**src/rtl/axi_stom_s3.sv**
```systemverilog
// Response-path mux for one crossbar master port.
// Per-channel round-robin arbiters for B and R from three slaves.

module axi_stom_s3_arb (
  input  logic       clk,
  input  logic       rst,
  input  logic [2:0] req,
  input  logic       done,
  output logic [2:0] grant
);
  typedef enum logic {IDLE, BUSY} state_t;

  state_t     state;
  logic [2:0] gnt;
  logic [2:0] pick;
  logic [1:0] ptr;

  function automatic logic [1:0] next_ptr(input logic [2:0] oh);
    logic [1:0] n;
    unique case (1'b1)
      oh[0]:   n = 2'd1;
      oh[1]:   n = 2'd2;
      default: n = 2'd0;
    endcase
    return n;
  endfunction

  // first requester scanning ptr, ptr+1, ptr+2
  always_comb begin
    pick = 3'b000;
    case (ptr)
      2'd1: begin
        if (req[1])      pick = 3'b010;
        else if (req[2]) pick = 3'b100;
        else if (req[0]) pick = 3'b001;
      end
      2'd2: begin
        if (req[2])      pick = 3'b100;
        else if (req[0]) pick = 3'b001;
        else if (req[1]) pick = 3'b010;
      end
      default: begin
        if (req[0])      pick = 3'b001;
        else if (req[1]) pick = 3'b010;
        else if (req[2]) pick = 3'b100;
      end
    endcase
  end

  // a locked grant is released only by the completing handshake
  always_ff @(posedge clk or posedge rst) begin
    if (rst) begin
      state <= IDLE;
      gnt   <= 3'b000;
      ptr   <= 2'd0;
    end else begin
      unique case (state)
        IDLE: begin
          if (|pick) begin
            if (done) begin
              ptr <= next_ptr(pick);
            end else begin
              state <= BUSY;
              gnt   <= pick;
            end
          end
        end
        BUSY: begin
          if (done) begin
            state <= IDLE;
            ptr   <= next_ptr(gnt);
            gnt   <= 3'b000;
          end
        end
        default: state <= IDLE;
      endcase
    end
  end

  assign grant = rst ? 3'b000
               : (state == BUSY) ? gnt : pick;
endmodule

module axi_stom_s3 #(
  parameter logic [1:0] MASTER_ID = 2'b01,
  parameter int WIDTH_CID = 4,
  parameter int WIDTH_ID  = 4,
  parameter int WIDTH_DA  = 32,
  parameter int WIDTH_SID = WIDTH_CID + WIDTH_ID
) (
  input  logic                 ACLK,
  input  logic                 ARESET,
  input  logic [WIDTH_SID-1:0] S0_BID,
  input  logic [1:0]           S0_BRESP,
  input  logic                 S0_BVALID,
  output logic                 S0_BREADY,
  input  logic [WIDTH_SID-1:0] S0_RID,
  input  logic [WIDTH_DA-1:0]  S0_RDATA,
  input  logic [1:0]           S0_RRESP,
  input  logic                 S0_RLAST,
  input  logic                 S0_RVALID,
  output logic                 S0_RREADY,
  input  logic [WIDTH_SID-1:0] S1_BID,
  input  logic [1:0]           S1_BRESP,
  input  logic                 S1_BVALID,
  output logic                 S1_BREADY,
  input  logic [WIDTH_SID-1:0] S1_RID,
  input  logic [WIDTH_DA-1:0]  S1_RDATA,
  input  logic [1:0]           S1_RRESP,
  input  logic                 S1_RLAST,
  input  logic                 S1_RVALID,
  output logic                 S1_RREADY,
  input  logic [WIDTH_SID-1:0] S2_BID,
  input  logic [1:0]           S2_BRESP,
  input  logic                 S2_BVALID,
  output logic                 S2_BREADY,
  input  logic [WIDTH_SID-1:0] S2_RID,
  input  logic [WIDTH_DA-1:0]  S2_RDATA,
  input  logic [1:0]           S2_RRESP,
  input  logic                 S2_RLAST,
  input  logic                 S2_RVALID,
  output logic                 S2_RREADY,
  output logic [WIDTH_ID-1:0]  M_BID,
  output logic [1:0]           M_BRESP,
  output logic                 M_BVALID,
  input  logic                 M_BREADY,
  output logic [WIDTH_ID-1:0]  M_RID,
  output logic [WIDTH_DA-1:0]  M_RDATA,
  output logic [1:0]           M_RRESP,
  output logic                 M_RLAST,
  output logic                 M_RVALID,
  input  logic                 M_RREADY
);
  localparam int MH = WIDTH_ID + 1;
  localparam int ML = WIDTH_ID;
  localparam int IW = WIDTH_ID;
  localparam int DW = WIDTH_DA;

  logic [2:0] req_b, req_r;
  logic [2:0] gb, gr;
  logic       b_done, r_done;
  logic       unused_ok;

  // accept only beats carrying this master's MID
  assign req_b = {S2_BVALID & (S2_BID[MH:ML] == MASTER_ID),
                  S1_BVALID & (S1_BID[MH:ML] == MASTER_ID),
                  S0_BVALID & (S0_BID[MH:ML] == MASTER_ID)};
  assign req_r = {S2_RVALID & (S2_RID[MH:ML] == MASTER_ID),
                  S1_RVALID & (S1_RID[MH:ML] == MASTER_ID),
                  S0_RVALID & (S0_RID[MH:ML] == MASTER_ID)};

  assign b_done = M_BVALID & M_BREADY;
  assign r_done = M_RVALID & M_RREADY & M_RLAST;

  axi_stom_s3_arb u_arb_b (
    .clk   (ACLK),
    .rst   (ARESET),
    .req   (req_b),
    .done  (b_done),
    .grant (gb)
  );

  axi_stom_s3_arb u_arb_r (
    .clk   (ACLK),
    .rst   (ARESET),
    .req   (req_r),
    .done  (r_done),
    .grant (gr)
  );

  assign M_BID =
      ({IW{gb[0]}} & S0_BID[IW-1:0])
    | ({IW{gb[1]}} & S1_BID[IW-1:0])
    | ({IW{gb[2]}} & S2_BID[IW-1:0]);
  assign M_BRESP =
      ({2{gb[0]}} & S0_BRESP)
    | ({2{gb[1]}} & S1_BRESP)
    | ({2{gb[2]}} & S2_BRESP);
  assign M_BVALID = (gb[0] & S0_BVALID)
                  | (gb[1] & S1_BVALID)
                  | (gb[2] & S2_BVALID);

  assign M_RID =
      ({IW{gr[0]}} & S0_RID[IW-1:0])
    | ({IW{gr[1]}} & S1_RID[IW-1:0])
    | ({IW{gr[2]}} & S2_RID[IW-1:0]);
  assign M_RDATA =
      ({DW{gr[0]}} & S0_RDATA)
    | ({DW{gr[1]}} & S1_RDATA)
    | ({DW{gr[2]}} & S2_RDATA);
  assign M_RRESP =
      ({2{gr[0]}} & S0_RRESP)
    | ({2{gr[1]}} & S1_RRESP)
    | ({2{gr[2]}} & S2_RRESP);
  assign M_RLAST = (gr[0] & S0_RLAST)
                 | (gr[1] & S1_RLAST)
                 | (gr[2] & S2_RLAST);
  assign M_RVALID = (gr[0] & S0_RVALID)
                  | (gr[1] & S1_RVALID)
                  | (gr[2] & S2_RVALID);

  assign S0_BREADY = gb[0] & M_BREADY;
  assign S1_BREADY = gb[1] & M_BREADY;
  assign S2_BREADY = gb[2] & M_BREADY;
  assign S0_RREADY = gr[0] & M_RREADY;
  assign S1_RREADY = gr[1] & M_RREADY;
  assign S2_RREADY = gr[2] & M_RREADY;

  // slave-code bits are routing info not needed on this side
  assign unused_ok = ^{S0_BID[WIDTH_SID-1:MH+1],
                       S1_BID[WIDTH_SID-1:MH+1],
                       S2_BID[WIDTH_SID-1:MH+1],
                       S0_RID[WIDTH_SID-1:MH+1],
                       S1_RID[WIDTH_SID-1:MH+1],
                       S2_RID[WIDTH_SID-1:MH+1]};
endmodule

```
**config.mk**
```make
export PLATFORM = ihp-sg13g2
export DESIGN_NAME = axi_stom_s3
export DESIGN_NICKNAME = d
export VERILOG_FILES = /design/src/rtl/axi_stom_s3.sv
export SDC_FILE = /design/constraint.sdc
export NUM_CORES = 1
export LEC_CHECK = 0
export ABC_AREA = 1
export BUFFER_PORTS_ARGS = -buffer_cell sg13g2_buf_4
export CORE_AREA = 20 20 122 125
export CTS_CLUSTER_SIZE = 6
export DETAILED_ROUTE_END_ITERATION = 8
export DIE_AREA = 0 0 142 145
export PLACE_DENSITY = 0.82
export SYNTH_ARGS = -nofsm -noshare
export SYNTH_HDL_FRONTEND = slang
export SYNTH_HIERARCHICAL = 1
export SYNTH_SLANG_ARGS = --single-unit
```
**constraint.sdc**
```tcl
create_clock -name ACLK -period 2.9 [get_ports ACLK]
set_clock_uncertainty 0.15 [all_clocks]
set_input_delay 0.145 -clock ACLK [delete_from_list [all_inputs] [get_ports ACLK]]
set_output_delay 0.145 -clock ACLK [all_outputs]
set_load 0.005 [all_outputs]
```
# Yosys cells after proc, flatten, opt, wreduce, memory -nomap -nowiden
# Index checks and enable logic that the tools add are counted.
classes:
  muxes: 50
  n_eq_ne: 18
  reduce_logical: 6
  n_bitwise: 57
ops:
  columns: ["operator", "n"]
  rows:
  - ["32-bit AND", 3]
  - ["3-bit two-way mux", 24]
  - ["32-bit bitwise OR", 2]
  - ["1-bit AND", 24]
  - ["4-bit AND", 6]
  - ["2-bit case mux with 2 select lines", 6]
  - ["3-bit case mux with 2 select lines", 4]
  - ["2-bit by 1-bit == test with 1-bit output (second input constant)", 8]
  - ["2-bit two-way mux", 8]
  - ["4-bit bitwise OR", 4]
  - ["2-bit AND", 6]
  - ["2-bit inequality test (second input constant)", 6]
  - ["3-bit AND reduction", 4]
  - ["2-bit bitwise OR", 4]
  - ["1-bit two-way mux", 6]
  - ["1-bit bitwise OR", 6]
  - ["3-bit OR reduction", 2]
  - ["2-bit == test (second input constant)", 2]
  - ["2-bit by 1-bit inequality test with 1-bit output (second input constant)", 2]
  - ["1-bit case mux with 2 select lines", 2]
  - ["1-bit NOT", 2]
totals:
  reg_bits: 12
  out_inout_bits: 53
  input_bits: 169

# Depth between registers and ports, before layout
# Gate-level depths: netlist of run 1.
logic_depth:
  ltp_word: 16
  mapped_depth: 18

# By module
# Netlist of run 1, hierarchy kept.
modules_own_cells:
  columns: ["mod", "seq_area_each_um2", "instances", "area_per_inst_um2", "cells_per_inst"]
  rows:
  - ["axi_stom_s3", 0.0, 1, 2079.3, 230]
  - ["axi_stom_s3_arb", 293.9, 2, 685.8, 52]

# Least setup slack after synthesis of run 1
# OpenSTA, ideal clock, no wires.
synth_path:
  path_type: "input-to-reg"
  start: "input S2_RID[4]"
  end: "register u_arb_r.gnt[1]"
  n_path_buf: 1
  arrival_ns: 1.392
  setup_time_ns: 0.118
  cell_stages: 17
  slack_ns: 1.240
  cell_sequence: "nand2_1 > nor2_1 > nand3_1 > o21ai_1 > a21oi_2 > nor2_1 > inv_1 > a21oi_1 > buf_8 > nand2_1 > nand3_1 > nand2_1 > nor2b_1 > inv_1 > nand3_1 > nand3_1 > nand2_1"
synth_via:
  elab_chain_len: 14
  elab_cells_between_ends: 31
  classes_between: "4 x eq/ne; 12 x mux; 13 x bitwise; 2 x reduce/logical"
synth_rtl:
  columns: ["item", "line_no", "rtl"]
  rows:
  - ["start: declaration", "117", "input logic [WIDTH_SID-1:0] S2_RID,"]
  - ["2-bit by 1-bit == test with 1-bit output *", "148", "assign req_r = {S2_RVALID & (S2_RID[MH:ML] == MASTER_ID),"]
  - ["1-bit AND *", "148", null]
  - ["named net req_r[2]", "139", "logic [2:0] req_b, req_r;"]
  - ["3-bit two-way mux", "45", "else if (req[2]) pick = 3'b100;"]
  - ["3-bit two-way mux", "44", "else if (req[1]) pick = 3'b010;"]
  - ["3-bit two-way mux", "43", "if (req[0]) pick = 3'b001;"]
  - ["3-bit case mux with 2 select lines *", "31", "case (ptr)"]
  - ["3-bit two-way mux *", "81", ": (state == BUSY) ? gnt : pick;"]
  - ["3-bit two-way mux *", "80", "assign grant = rst ? 3'b000"]
  - ["named net gr[2]", "140", "logic [2:0] gb, gr;"]
  - ["1-bit AND *", "200", "| (gr[2] & S2_RVALID);"]
  - ["1-bit bitwise OR *", "200", null]
  - ["named net M_RVALID", "131", "output logic M_RVALID,"]
  - ["1-bit AND * (2 in a row)", "153", "assign r_done = M_RVALID & M_RREADY & M_RLAST;"]
  - ["named net r_done", "141", "logic b_done, r_done;"]
  - ["2-bit inequality test (no source line)", null, null]
  - ["3-bit AND reduction (no source line) *", null, null]
  - ["end signal: assignment", "64", "gnt <= pick;"]
  - ["end: declaration", "14", "logic [2:0] gnt;"]
# Mark *: on every way through the listed nets, which the timed path passes. The rest lies on a longest branch. The select of a mux whose other input is x is not followed.
# A chain may end at the register's enable or synchronous reset.

# Worst setup path after layout of run 1
layout_path:
  start: "register u_arb_r.ptr[1]"
  end: "output M_RRESP[1]"
layout_via:
  elab_cells_between_ends: 10
  classes_between: "2 x eq/ne; 3 x mux; 5 x bitwise"
layout_rtl:
  columns: ["item", "line_no", "rtl"]
  rows:
  - ["start: declaration", "16", "logic [1:0] ptr;"]
  - ["start signal: assignment", "61", "ptr <= next_ptr(pick);"]
  - ["start signal: assignment", "71", "ptr <= next_ptr(gnt);"]
  - ["2-bit == test or 2-bit by 1-bit == test with 1-bit output (tied branches)", "31", null]
  - ["3-bit case mux with 2 select lines *", "31", null]
  - ["3-bit two-way mux *", "81", null]
  - ["3-bit two-way mux *", "80", null]
  - ["named net gr[2]", "140", null]
  - ["2-bit AND *", "194", "| ({2{gr[2]}} & S2_RRESP);"]
  - ["2-bit bitwise OR *", "194", null]
  - ["end: declaration", "129", "output logic [1:0] M_RRESP,"]
# Mark *: on every way through the listed nets, which the timed path passes. The rest lies on a longest branch.

==> results of run 1 <==
synth_stat cells:
master | instances | area (um^2)
a21o_1 | 2 | 25.4
a21oi_1 | 4 | 36.3
a21oi_2 | 4 | 58.1
and2_1 | 3 | 27.2
buf_16 | 5 | 227
buf_2 | 6 | 54.4
buf_8 | 4 | 94.3
dfrbpq_1 | 12 | 588
inv_1 | 18 | 98.0
inv_2 | 2 | 14.5
inv_4 | 2 | 21.8
nand2_1 | 160 | 1160
nand2_2 | 24 | 261
nand3_1 | 61 | 553
nand3b_1 | 2 | 25.4
nor2_1 | 14 | 102
nor2_2 | 2 | 21.8
nor2b_1 | 1 | 9.07
nor3_1 | 2 | 18.1
o21ai_1 | 6 | 54.4
registers in the layout, indices dropped and copies added (netlist names):
register,count
u_arb_r/gnt,3
u_arb_b/gnt,3
u_arb_r/ptr,2
u_arb_b/ptr,2
u_arb_r/state,1
u_arb_b/state,1
final timing paths:
kind,slack [ns],depth (start not counted),to
max,0.71,11,M_RRESP[1]
max in group asynchronous,2.38,2,u_arb_r/gnt[0]
min,0.13,3,u_arb_b/state
min in group asynchronous,0.19,2,u_arb_b/ptr[0]
min reg2reg,0.14,2,u_arb_r/gnt[0]
max reg2reg,0.96,14,u_arb_r/gnt[1]
stage by stage:
step | utilization (%) | instances | worst slack [ns]
6_report | 60.4 | 548 | 0.712
3_5_place_dp | 60.0 | 545 | 0.736
5_1_grt | 60.4 | 548 | 0.484
4_1_cts | 60.4 | 548 | 0.684
3_3_place_gp | 60.0 | 545 | 0.785
2_1_floorplan | - | 334 | 1.24
metal layers:
metal / track usage [%] / share of wire (%)
Metal2: 20.9 / 49
Metal3: 15.6 / 50
Metal4: 0.0222 / 1.6
Metal5: 0 / 0
cell families (layout without fill, tap and decap cells):
kind of cell / after synthesis / count (layout) / synth area share (%)
simple gates: 269 / 269 / 63.1
buf+inv: 37 / 251 / 14.8
compound gates: 16 / 16 / 5.05
flops: 12 / 12 / 17.0
power groups by stage:
stage	logic (uW)	clock network [uW]	registers, uW
floorplan	177	0	280
global placement	410	0	283
detailed placement	418	0	284
CTS	420	72.8	281
global route	456	78.8	284
finish	418	71.0	281
cells in the final DEF (no fill, tap or decap), drive strengths merged:
cell and instances:
buf 229, nor3 2, nand3 61, inv 22, a21o 2, and2 3
nand3b 2, a21oi 8, nand2 184, o21ai 6, nor2 16, nor2b 1
dfrbpq 12
critical path, stage by stage, from the launching register on:
cell and delay [ns]:
dfrbpq_1 0.23, nand3_1 0.13, o21ai_1 0.09, a21oi_2 0.12, nor2_1 0.09, inv_1 0.04
a21oi_1 0.27, buf_1 0.27, buf_1 0.23, nand2_1 0.08, nand3_1 0.07, buf_4 0.10
area by class of cell:
| type | count | area (um^2) |
|---|---|---|
| clock buffer | 3 | 43.5 |
| fill | 617 | 4110 |
| inverter | 22 | 134 |
| multi-input combinational | 285 | 2350 |
| sequential | 12 | 588 |
| timing repair buffer | 226 | 3160 |
==> results.json, run 1 <==
{
  "status": "finished, final reports clean",
  "rows": 27,
  "critPathCaptureType": "output port",
  "synth_cells": 334,
  "crit_arrival_ns": 1.89,
  "wl_mm": 14.0,
  "nWellTaps": 0,
  "critPathKind": "flip-flop to output port",
  "switchingPower_uw": 221,
  "fp.dieArea_um2": 20600,
  "firstDrtPassIters": 4,
  "drtIter0Drc": 108,
  "static-leakage-power_uw": 0.311,
  "dp_hpwl_mm": 12.7,
  "synth_fp_nets": 503,
  "post_drt_wl_per_cell_um": 25.5,
  "synthDistinctLibCells": 20,
  "hold_ws_ns": 0.131,
  "drv_fanout": 0,
  "diodes": 0,
  "path_clk_slew_ns": 0.04,
  "pwr-share-seq_pct": 36.5,
  "die_width_um": 142,
  "max-cap-violations": 0,
  "fmax_ghz": 0.457,
  "grt_pass1_vias": 2876,
  "synth-seq-cells": 12,
  "min-delay-start": "M_BREADY",
  "wl_metal4_um": 226,
  "p_per_area_nw_per_um2": 123,
  "hp-class": "input pin to flip-flop",
  "startpoint": "u_arb_r/ptr[1]",
  "relSlewSlack_pct": 85.9,
  "power_frac_comb_pct": 54.2,
  "period_minus_slack_ns": 2.19,
  "track_usage_pct": 9.01,
  "cts_tree": "done",
  "routabilityCongestion": 0.645,
  "finalSetupViolCount": 0,
  "dpl_cell_area_um2": 6230,
  "cts_hold_buffers": 0,
  "drv_slew": 0,
  "wl_metal3_mm": 6.96,
  "worst_pin_slew_ns": 0.353,
  "ys_warn_count": 5,
  "htreeDepth": 1,
  "io_buffers": 209,
  "globalRouteOverflowTotal": 0,
  "setup_tns_ns": 0,
  "finalHoldViolCount": 0,
  "reg2reg_from": "u_arb_r/ptr[1]",
  "die_h_um": 145,
  "netlist_area_um2": 3450,
  "avgSynthCellArea_um2": 10.3,
  "grt_pass1_wl_mm": 20.7,
  "finish.instance_area_um2": 6280,
  "cts_buffers": 3,
  "drc_errors": 0,
  "antenna_found_initial": 0,
  "p_int_uw": 549,
  "grt_max_degree": 9,
  "grt_setup_unrepaired": "no",
  "initial_core_util_pct": 33.2,
  "area_growth_syn_to_layout_pct": 81.9,
  "wl_metal2_mm": 6.78,
  "drive_gt1_share_pct": 44.9,
  "seq_area_frac_synth_pct": 17.0,
  "core_area_um2": 10400,
  "period_share_pct": 75.4,
  "via_count": 2744,
  "ant_nets": 0,
  "cp_max_fo": 8,
  "p_total_uw": 770,
  "cts-resized-gates": 0,
  "vias_per_cell": 5.01,
  "cts_setup_buffers": 0,
  "insertion_delay_ns": 0.17,
  "clkPwrFrac_pct": 9.2,
  "cts.sinks": 12,
  "ctsRootBufferMaster": "buf_4",
  "worst-endpoint-required_ns": 2.61,
  "switching_share_pct": 28.7,
  "io-pin-count": 222,
  "clockBufferDepth": 2,
  "startpoint_type": "flip-flop",
  "vdd_drop_max_uv": 1720,
  "layout.nets": 719
}
Note: power is estimated with default switching activity, not from simulation.
==> inputs of run 2 (changes only) <==
Clock period 2.9 ns to 2.06 ns, I/O delays scaled along.
==> run 2 against run 1 <==
Net effect:
- via count is 0.11% lower
- wire length is 0.66% higher
- sequential power is 41% higher
- register-to-register slack worse by 0.72 ns
- sequential share of layout area is 0.075 points lower
- critical endpoint is now M_RDATA[31]
==> results.json, run 2 (synthesis gave the netlist of run 1 again) <==
{
  "die_h_um": 145,
  "grt_pass1_wl_mm": 20.5,
  "cts-resized-gates": 0,
  "cts_tree": "done",
  "wl_metal3_mm": 6.92,
  "max_stage_delay_ns": 0.22,
  "io_buffers": 209,
  "clockBufferDepth": 2,
  "finalSetupViolCount": 0,
  "track_usage_pct": 8.97,
  "critPathKind": "flip-flop to output port",
  "wl_metal4_um": 281,
  "worst_pin_slew_ns": 0.198,
  "vdd_drop_max_uv": 3470,
  "ant_nets": 0,
  "setup_tns_ns": 0,
  "wl_mm": 14.1,
  "grt_setup_unrepaired": "no",
  "drive_gt1_share_pct": 45.6,
  "drc_errors": 0,
  "crit_top_cell": "a21oi_2",
  "critPathSlowestCell": "dfrbpq_1",
  "r2r_slack_ns": 0.24,
  "grt_max_degree": 9,
  "cp_max_fo": 7,
  "period_minus_slack_ns": 1.88,
  "r2r-end": "u_arb_b/gnt[0]",
  "drv_fanout": 0,
  "core_area_um2": 10400,
  "fp.dieArea_um2": 20600,
  "relSlewSlack_pct": 92.1,
  "finalHoldViolCount": 0,
  "layout_commonest_cell": "buf_4",
  "cts_hold_buffers": 0,
  "ff2ff_path_depth": 14,
  "hp-class": "input pin to flip-flop",
  "initial_core_util_pct": 33.2,
  "static-leakage-power_uw": 0.306,
  "reg2reg_from": "u_arb_b/ptr[1]",
  "firstDrtPassIters": 4,
  "wl_metal2_mm": 6.86,
  "min-delay-start": "M_RREADY",
  "ctsRootBufferMaster": "buf_4",
  "cts.sinks": 12,
  "layout.nets": 724,
  "p_per_area_nw_per_um2": 173,
  "dp_hpwl_mm": 12.9,
  "post_drt_wl_per_cell_um": 25.4,
  "max-cap-violations": 0,
  "top_regs": "u_arb_b/gnt (3), u_arb_r/gnt (3)",
  "grt_pass1_vias": 2828,
  "die_width_um": 142,
  "layout.cells.most_common_list": "buf_4 (212), nand2_1 (160), nand3_1 (61)",
  "cts_setup_buffers": 0,
  "critical_path_buf_inv_count": 4,
  "io-pin-count": 222,
  "drv_slew": 0,
  "routabilityCongestion": 0.640,
  "drtIter0Drc": 156,
  "rows": 27,
  "hold_path_end": "u_arb_r/state",
  "period_share_pct": 91.2,
  "fmax_ghz": 0.532,
  "vias_per_cell": 4.96,
  "antenna_found_initial": 0,
  "cts_buffers": 3,
  "nWellTaps": 0,
  "crit_chain": "nand2_2 -> o21ai_1 -> a21oi_2 -> nor2_1 -> inv_1 -> a21oi_2 -> buf_1 -> buf_2 -> nand2_1 -> nand3_1 -> buf_4",
  "fill_cells": 630,
  "globalRouteOverflowTotal": 0,
  "insertion_delay_ns": 0.17,
  "via_count": 2741,
  "htreeDepth": 1,
  "diodes": 0,
  "fin_util_pct": 60.9,
  "startpoint_type": "flip-flop",
  "worst-endpoint-required_ns": 1.81,
  "area_growth_syn_to_layout_pct": 83.3,
  "crit_arrival_ns": 1.63,
  "cpLargestDelayFamily": "buffers and inverters",
  "path_clk_slew_ns": 0.05,
  "status": "finished, final reports clean",
  "whs_path_depth": 4,
  "critPathCaptureType": "output port"
}
==> run 2: per-stage QoR <==
step	area, um^2	hold WS (ns)	std cells	worst slack [ns]	total power, uW
finish	6330	0.0914	553	0.180	1090
CTS	6310	0.0901	553	0.00364	1100
global route	6330	0.115	553	0.0159	1160
global placement	6270	0.134	550	0.161	979
detailed placement	6270	0.136	550	0.112	994
floorplan	3450	0.112	334	0.442	644
==> run 2: cell type report <==
cell class | instances | area, um^2 | area share, %
clock buffers | 3 | 43.5 | 0.688
multi-input cells | 285 | 2360 | 37.3
repair buffers | 231 | 3200 | 50.6
flip-flops and latches | 12 | 588 | 9.29
inverters | 22 | 134 | 2.12
==> run 2: worst max-delay path by stage <==
stage,startpoint,endpoint,cells past startpoint
2_1_floorplan,S2_RID[4],u_arb_r/gnt[1],17
3_3_place_gp,S2_RID[4],M_RDATA[3],15
3_5_place_dp,S2_RVALID,M_RDATA[16],15
4_1_cts,u_arb_r/ptr[0],M_RDATA[3],12
5_1_grt,u_arb_b/ptr[1],u_arb_b/gnt[0],14
6_report,u_arb_r/ptr[0],M_RDATA[31],11
==> run 2: routing by layer <==
metal | global-route usage [%] | vias up | part of all wire [%]
Metal5 | 0 | - | 0.064
Metal4 | 0.0887 | 4 | 2.0
Metal3 | 15.6 | 59 | 49
Metal2 | 20.7 | 1176 | 49
Metal1 | - | 1502 | -
==> run 2: power breakdown <==
part	internal, uW	switching [uW]
registers	373	24.2
logic	353	242
clock network	53.5	45.4
==> run 2: worst min-delay path, stage by stage <==
cell	delay [ns]
buf_4	0.06
nand2_1	0.04
nor2b_1	0.07
a21oi_2	0.06
==> inputs of run 3 (changes only) <==
Settings changed: CORE_AREA 20 20 122 125 to 20 20 125 128, DIE_AREA 0 0 142 145 to 0 0 145 148, MAX_ROUTING_LAYER set to Metal4, PLACE_DENSITY 0.82 to 0.79.
==> run 3 against run 2 <==
Net effect:
- register-to-register slack about the same
- clock-buffer cell count unchanged
- sequential power about the same
- clock power about the same
- cell area up 0.52%
- combinational power up 1%
- critical path type unchanged
==> results.json, run 3 (synthesis gave the netlist of run 1 again) <==
{
  "max_stage_delay_ns": 0.22,
  "p_per_area_nw_per_um2": 173,
  "hold_ws_ns": 0.0936,
  "ff2ff_path_depth": 16,
  "path_clk_slew_ns": 0.04,
  "p_int_uw": 786,
  "reg2reg_from": "u_arb_r/ptr[0]",
  "cts_buffers": 3,
  "ant_nets": 0,
  "drv_slew": 0,
  "static-leakage-power_uw": 0.330,
  "area_growth_syn_to_layout_pct": 84.3,
  "layout.nets": 725,
  "ctsRootBufferMaster": "buf_4",
  "clockBufferDepth": 2,
  "whs_path_depth": 4,
  "track_usage_pct": 12.1,
  "worst_pin_slew_ns": 0.198,
  "wl_metal2_mm": 6.77,
  "critPathSlowestCell": "dfrbpq_1",
  "hp-class": "input pin to flip-flop",
  "die_width_um": 145,
  "startpoint_type": "flip-flop",
  "finalHoldViolCount": 0,
  "period_share_pct": 90.4,
  "pwr-share-seq_pct": 36.0,
  "grt_setup_unrepaired": "no",
  "cts_setup_buffers": 0,
  "io-pin-count": 222,
  "via_count": 2723,
  "die_h_um": 148,
  "core_area_um2": 10700,
  "wl_metal4_um": 122,
  "power_frac_comb_pct": 55.0,
  "setup_tns_ns": 0,
  "switchingPower_uw": 313,
  "switching_share_pct": 28.5,
  "min-delay-start": "M_RREADY",
  "worst-endpoint-required_ns": 1.81,
  "layout.cells.most_common_list": "buf_4 (213), nand2_1 (160), nand3_1 (61)",
  "wl_mm": 14.0,
  "cts_hold_buffers": 0,
  "status": "finished, final reports clean",
  "rows": 27,
  "insertion_delay_ns": 0.17,
  "crit_chain": "inv_2 -> nand3_1 -> o21ai_1 -> nor2_1 -> nand2_1 -> inv_1 -> a21o_1 -> and2_1 -> buf_1 -> buf_1 -> nand2_1 -> nand3_1 -> buf_4",
  "fp.dieArea_um2": 21500,
  "drv_fanout": 0,
  "drtIter0Drc": 117,
  "critPathCaptureType": "output port",
  "nWellTaps": 0,
  "dp_hpwl_mm": 12.8,
  "globalRouteOverflowTotal": 0,
  "vias_per_cell": 4.92,
  "vdd_drop_max_uv": 1320,
  "layout_commonest_cell": "buf_4",
  "critPathKind": "flip-flop to output port",
  "drive_gt1_share_pct": 45.8,
  "htreeDepth": 1,
  "cp_max_fo": 7,
  "max-cap-violations": 0,
  "diodes": 0,
  "grt_max_degree": 9,
  "routabilityCongestion": 0.828,
  "clkPwrFrac_pct": 9.0,
  "initial_core_util_pct": 32.3,
  "crit_arrival_ns": 1.61,
  "relSlewSlack_pct": 92.1,
  "cts_tree": "done",
  "post_drt_wl_per_cell_um": 25.3,
  "fmax_ghz": 0.537,
  "grt_pass1_wl_mm": 20.4,
  "firstDrtPassIters": 4,
  "wl_metal3_mm": 7.12,
  "drc_errors": 0,
  "r2r_slack_ns": 0.25,
  "io_buffers": 209,
  "antenna_found_initial": 0,
  "finalSetupViolCount": 0,
  "period_minus_slack_ns": 1.86,
  "grt_pass1_vias": 2882,
  "startpoint": "u_arb_r/ptr[0]",
  "top_regs": "u_arb_b/gnt (3), u_arb_r/gnt (3)",
  "cts.sinks": 12
}
run 3: worst paths after layout:
path                                  end
max                              M_RID[1]
min                         u_arb_r/state
max reg2reg                u_arb_r/gnt[2]
min reg2reg                u_arb_r/gnt[1]
max in group asynchronous  u_arb_b/gnt[1]
min in group asynchronous  u_arb_r/ptr[0]
run 3: stage by stage:
step                total power, uW  worst slack, ns  utilization (%)  cells  instance area [um^2]
global placement                985            0.137             58.9    551                  6290
global route                   1170          0.00604             59.5    554                  6360
detailed placement              996           0.0769             58.9    551                  6290
CTS                            1100           0.0951             59.4    554                  6340
floorplan                       644            0.442                -    334                  3450
finish                         1100            0.197             59.5    554                  6360
run 3: critical path: cells and delay by family, from the launching register on:
| kind | cells | cell delay (ns) |
|---|---|---|
| buf+inv | 5 | 0.49 |
| flops | 1 | 0.22 |
| compound gates | 2 | 0.19 |
| simple gates | 6 | 0.53 |
run 3: layer usage:
layer | track usage, % | part of all wire [%] | up-vias
Metal1 | - | - | 1500
Metal2 | 19.6 | 48 | 1203
Metal3 | 15.4 | 51 | 20
Metal4 | 0.132 | 0.87 | 0
Metal5 | - | 0 | -
run 3: power groups by stage:
stage                     clock network (uW)  logic, uW  registers (uW)
after floorplan                            0        249             394
after global placement                     0        587             398
after detailed placement                   0        596             400
after CTS                                103        603             395
after global routing                     111        657             400
final                                   99.3        604             396
run 3: timing repair:
item / in CTS / in global routing
resized for setup: 2 / 6
endpoints found under the setup margin: 7 / 24
gates cloned: 0 / 0
run 3: cell type report:
type / count / area (um^2)
flip-flops and latches: 12 / 588
inverters: 22 / 134
clock buffers: 3 / 43.5
multi-input cells: 285 / 2360
repair buffers: 232 / 3230
fillers: 617 / 4320
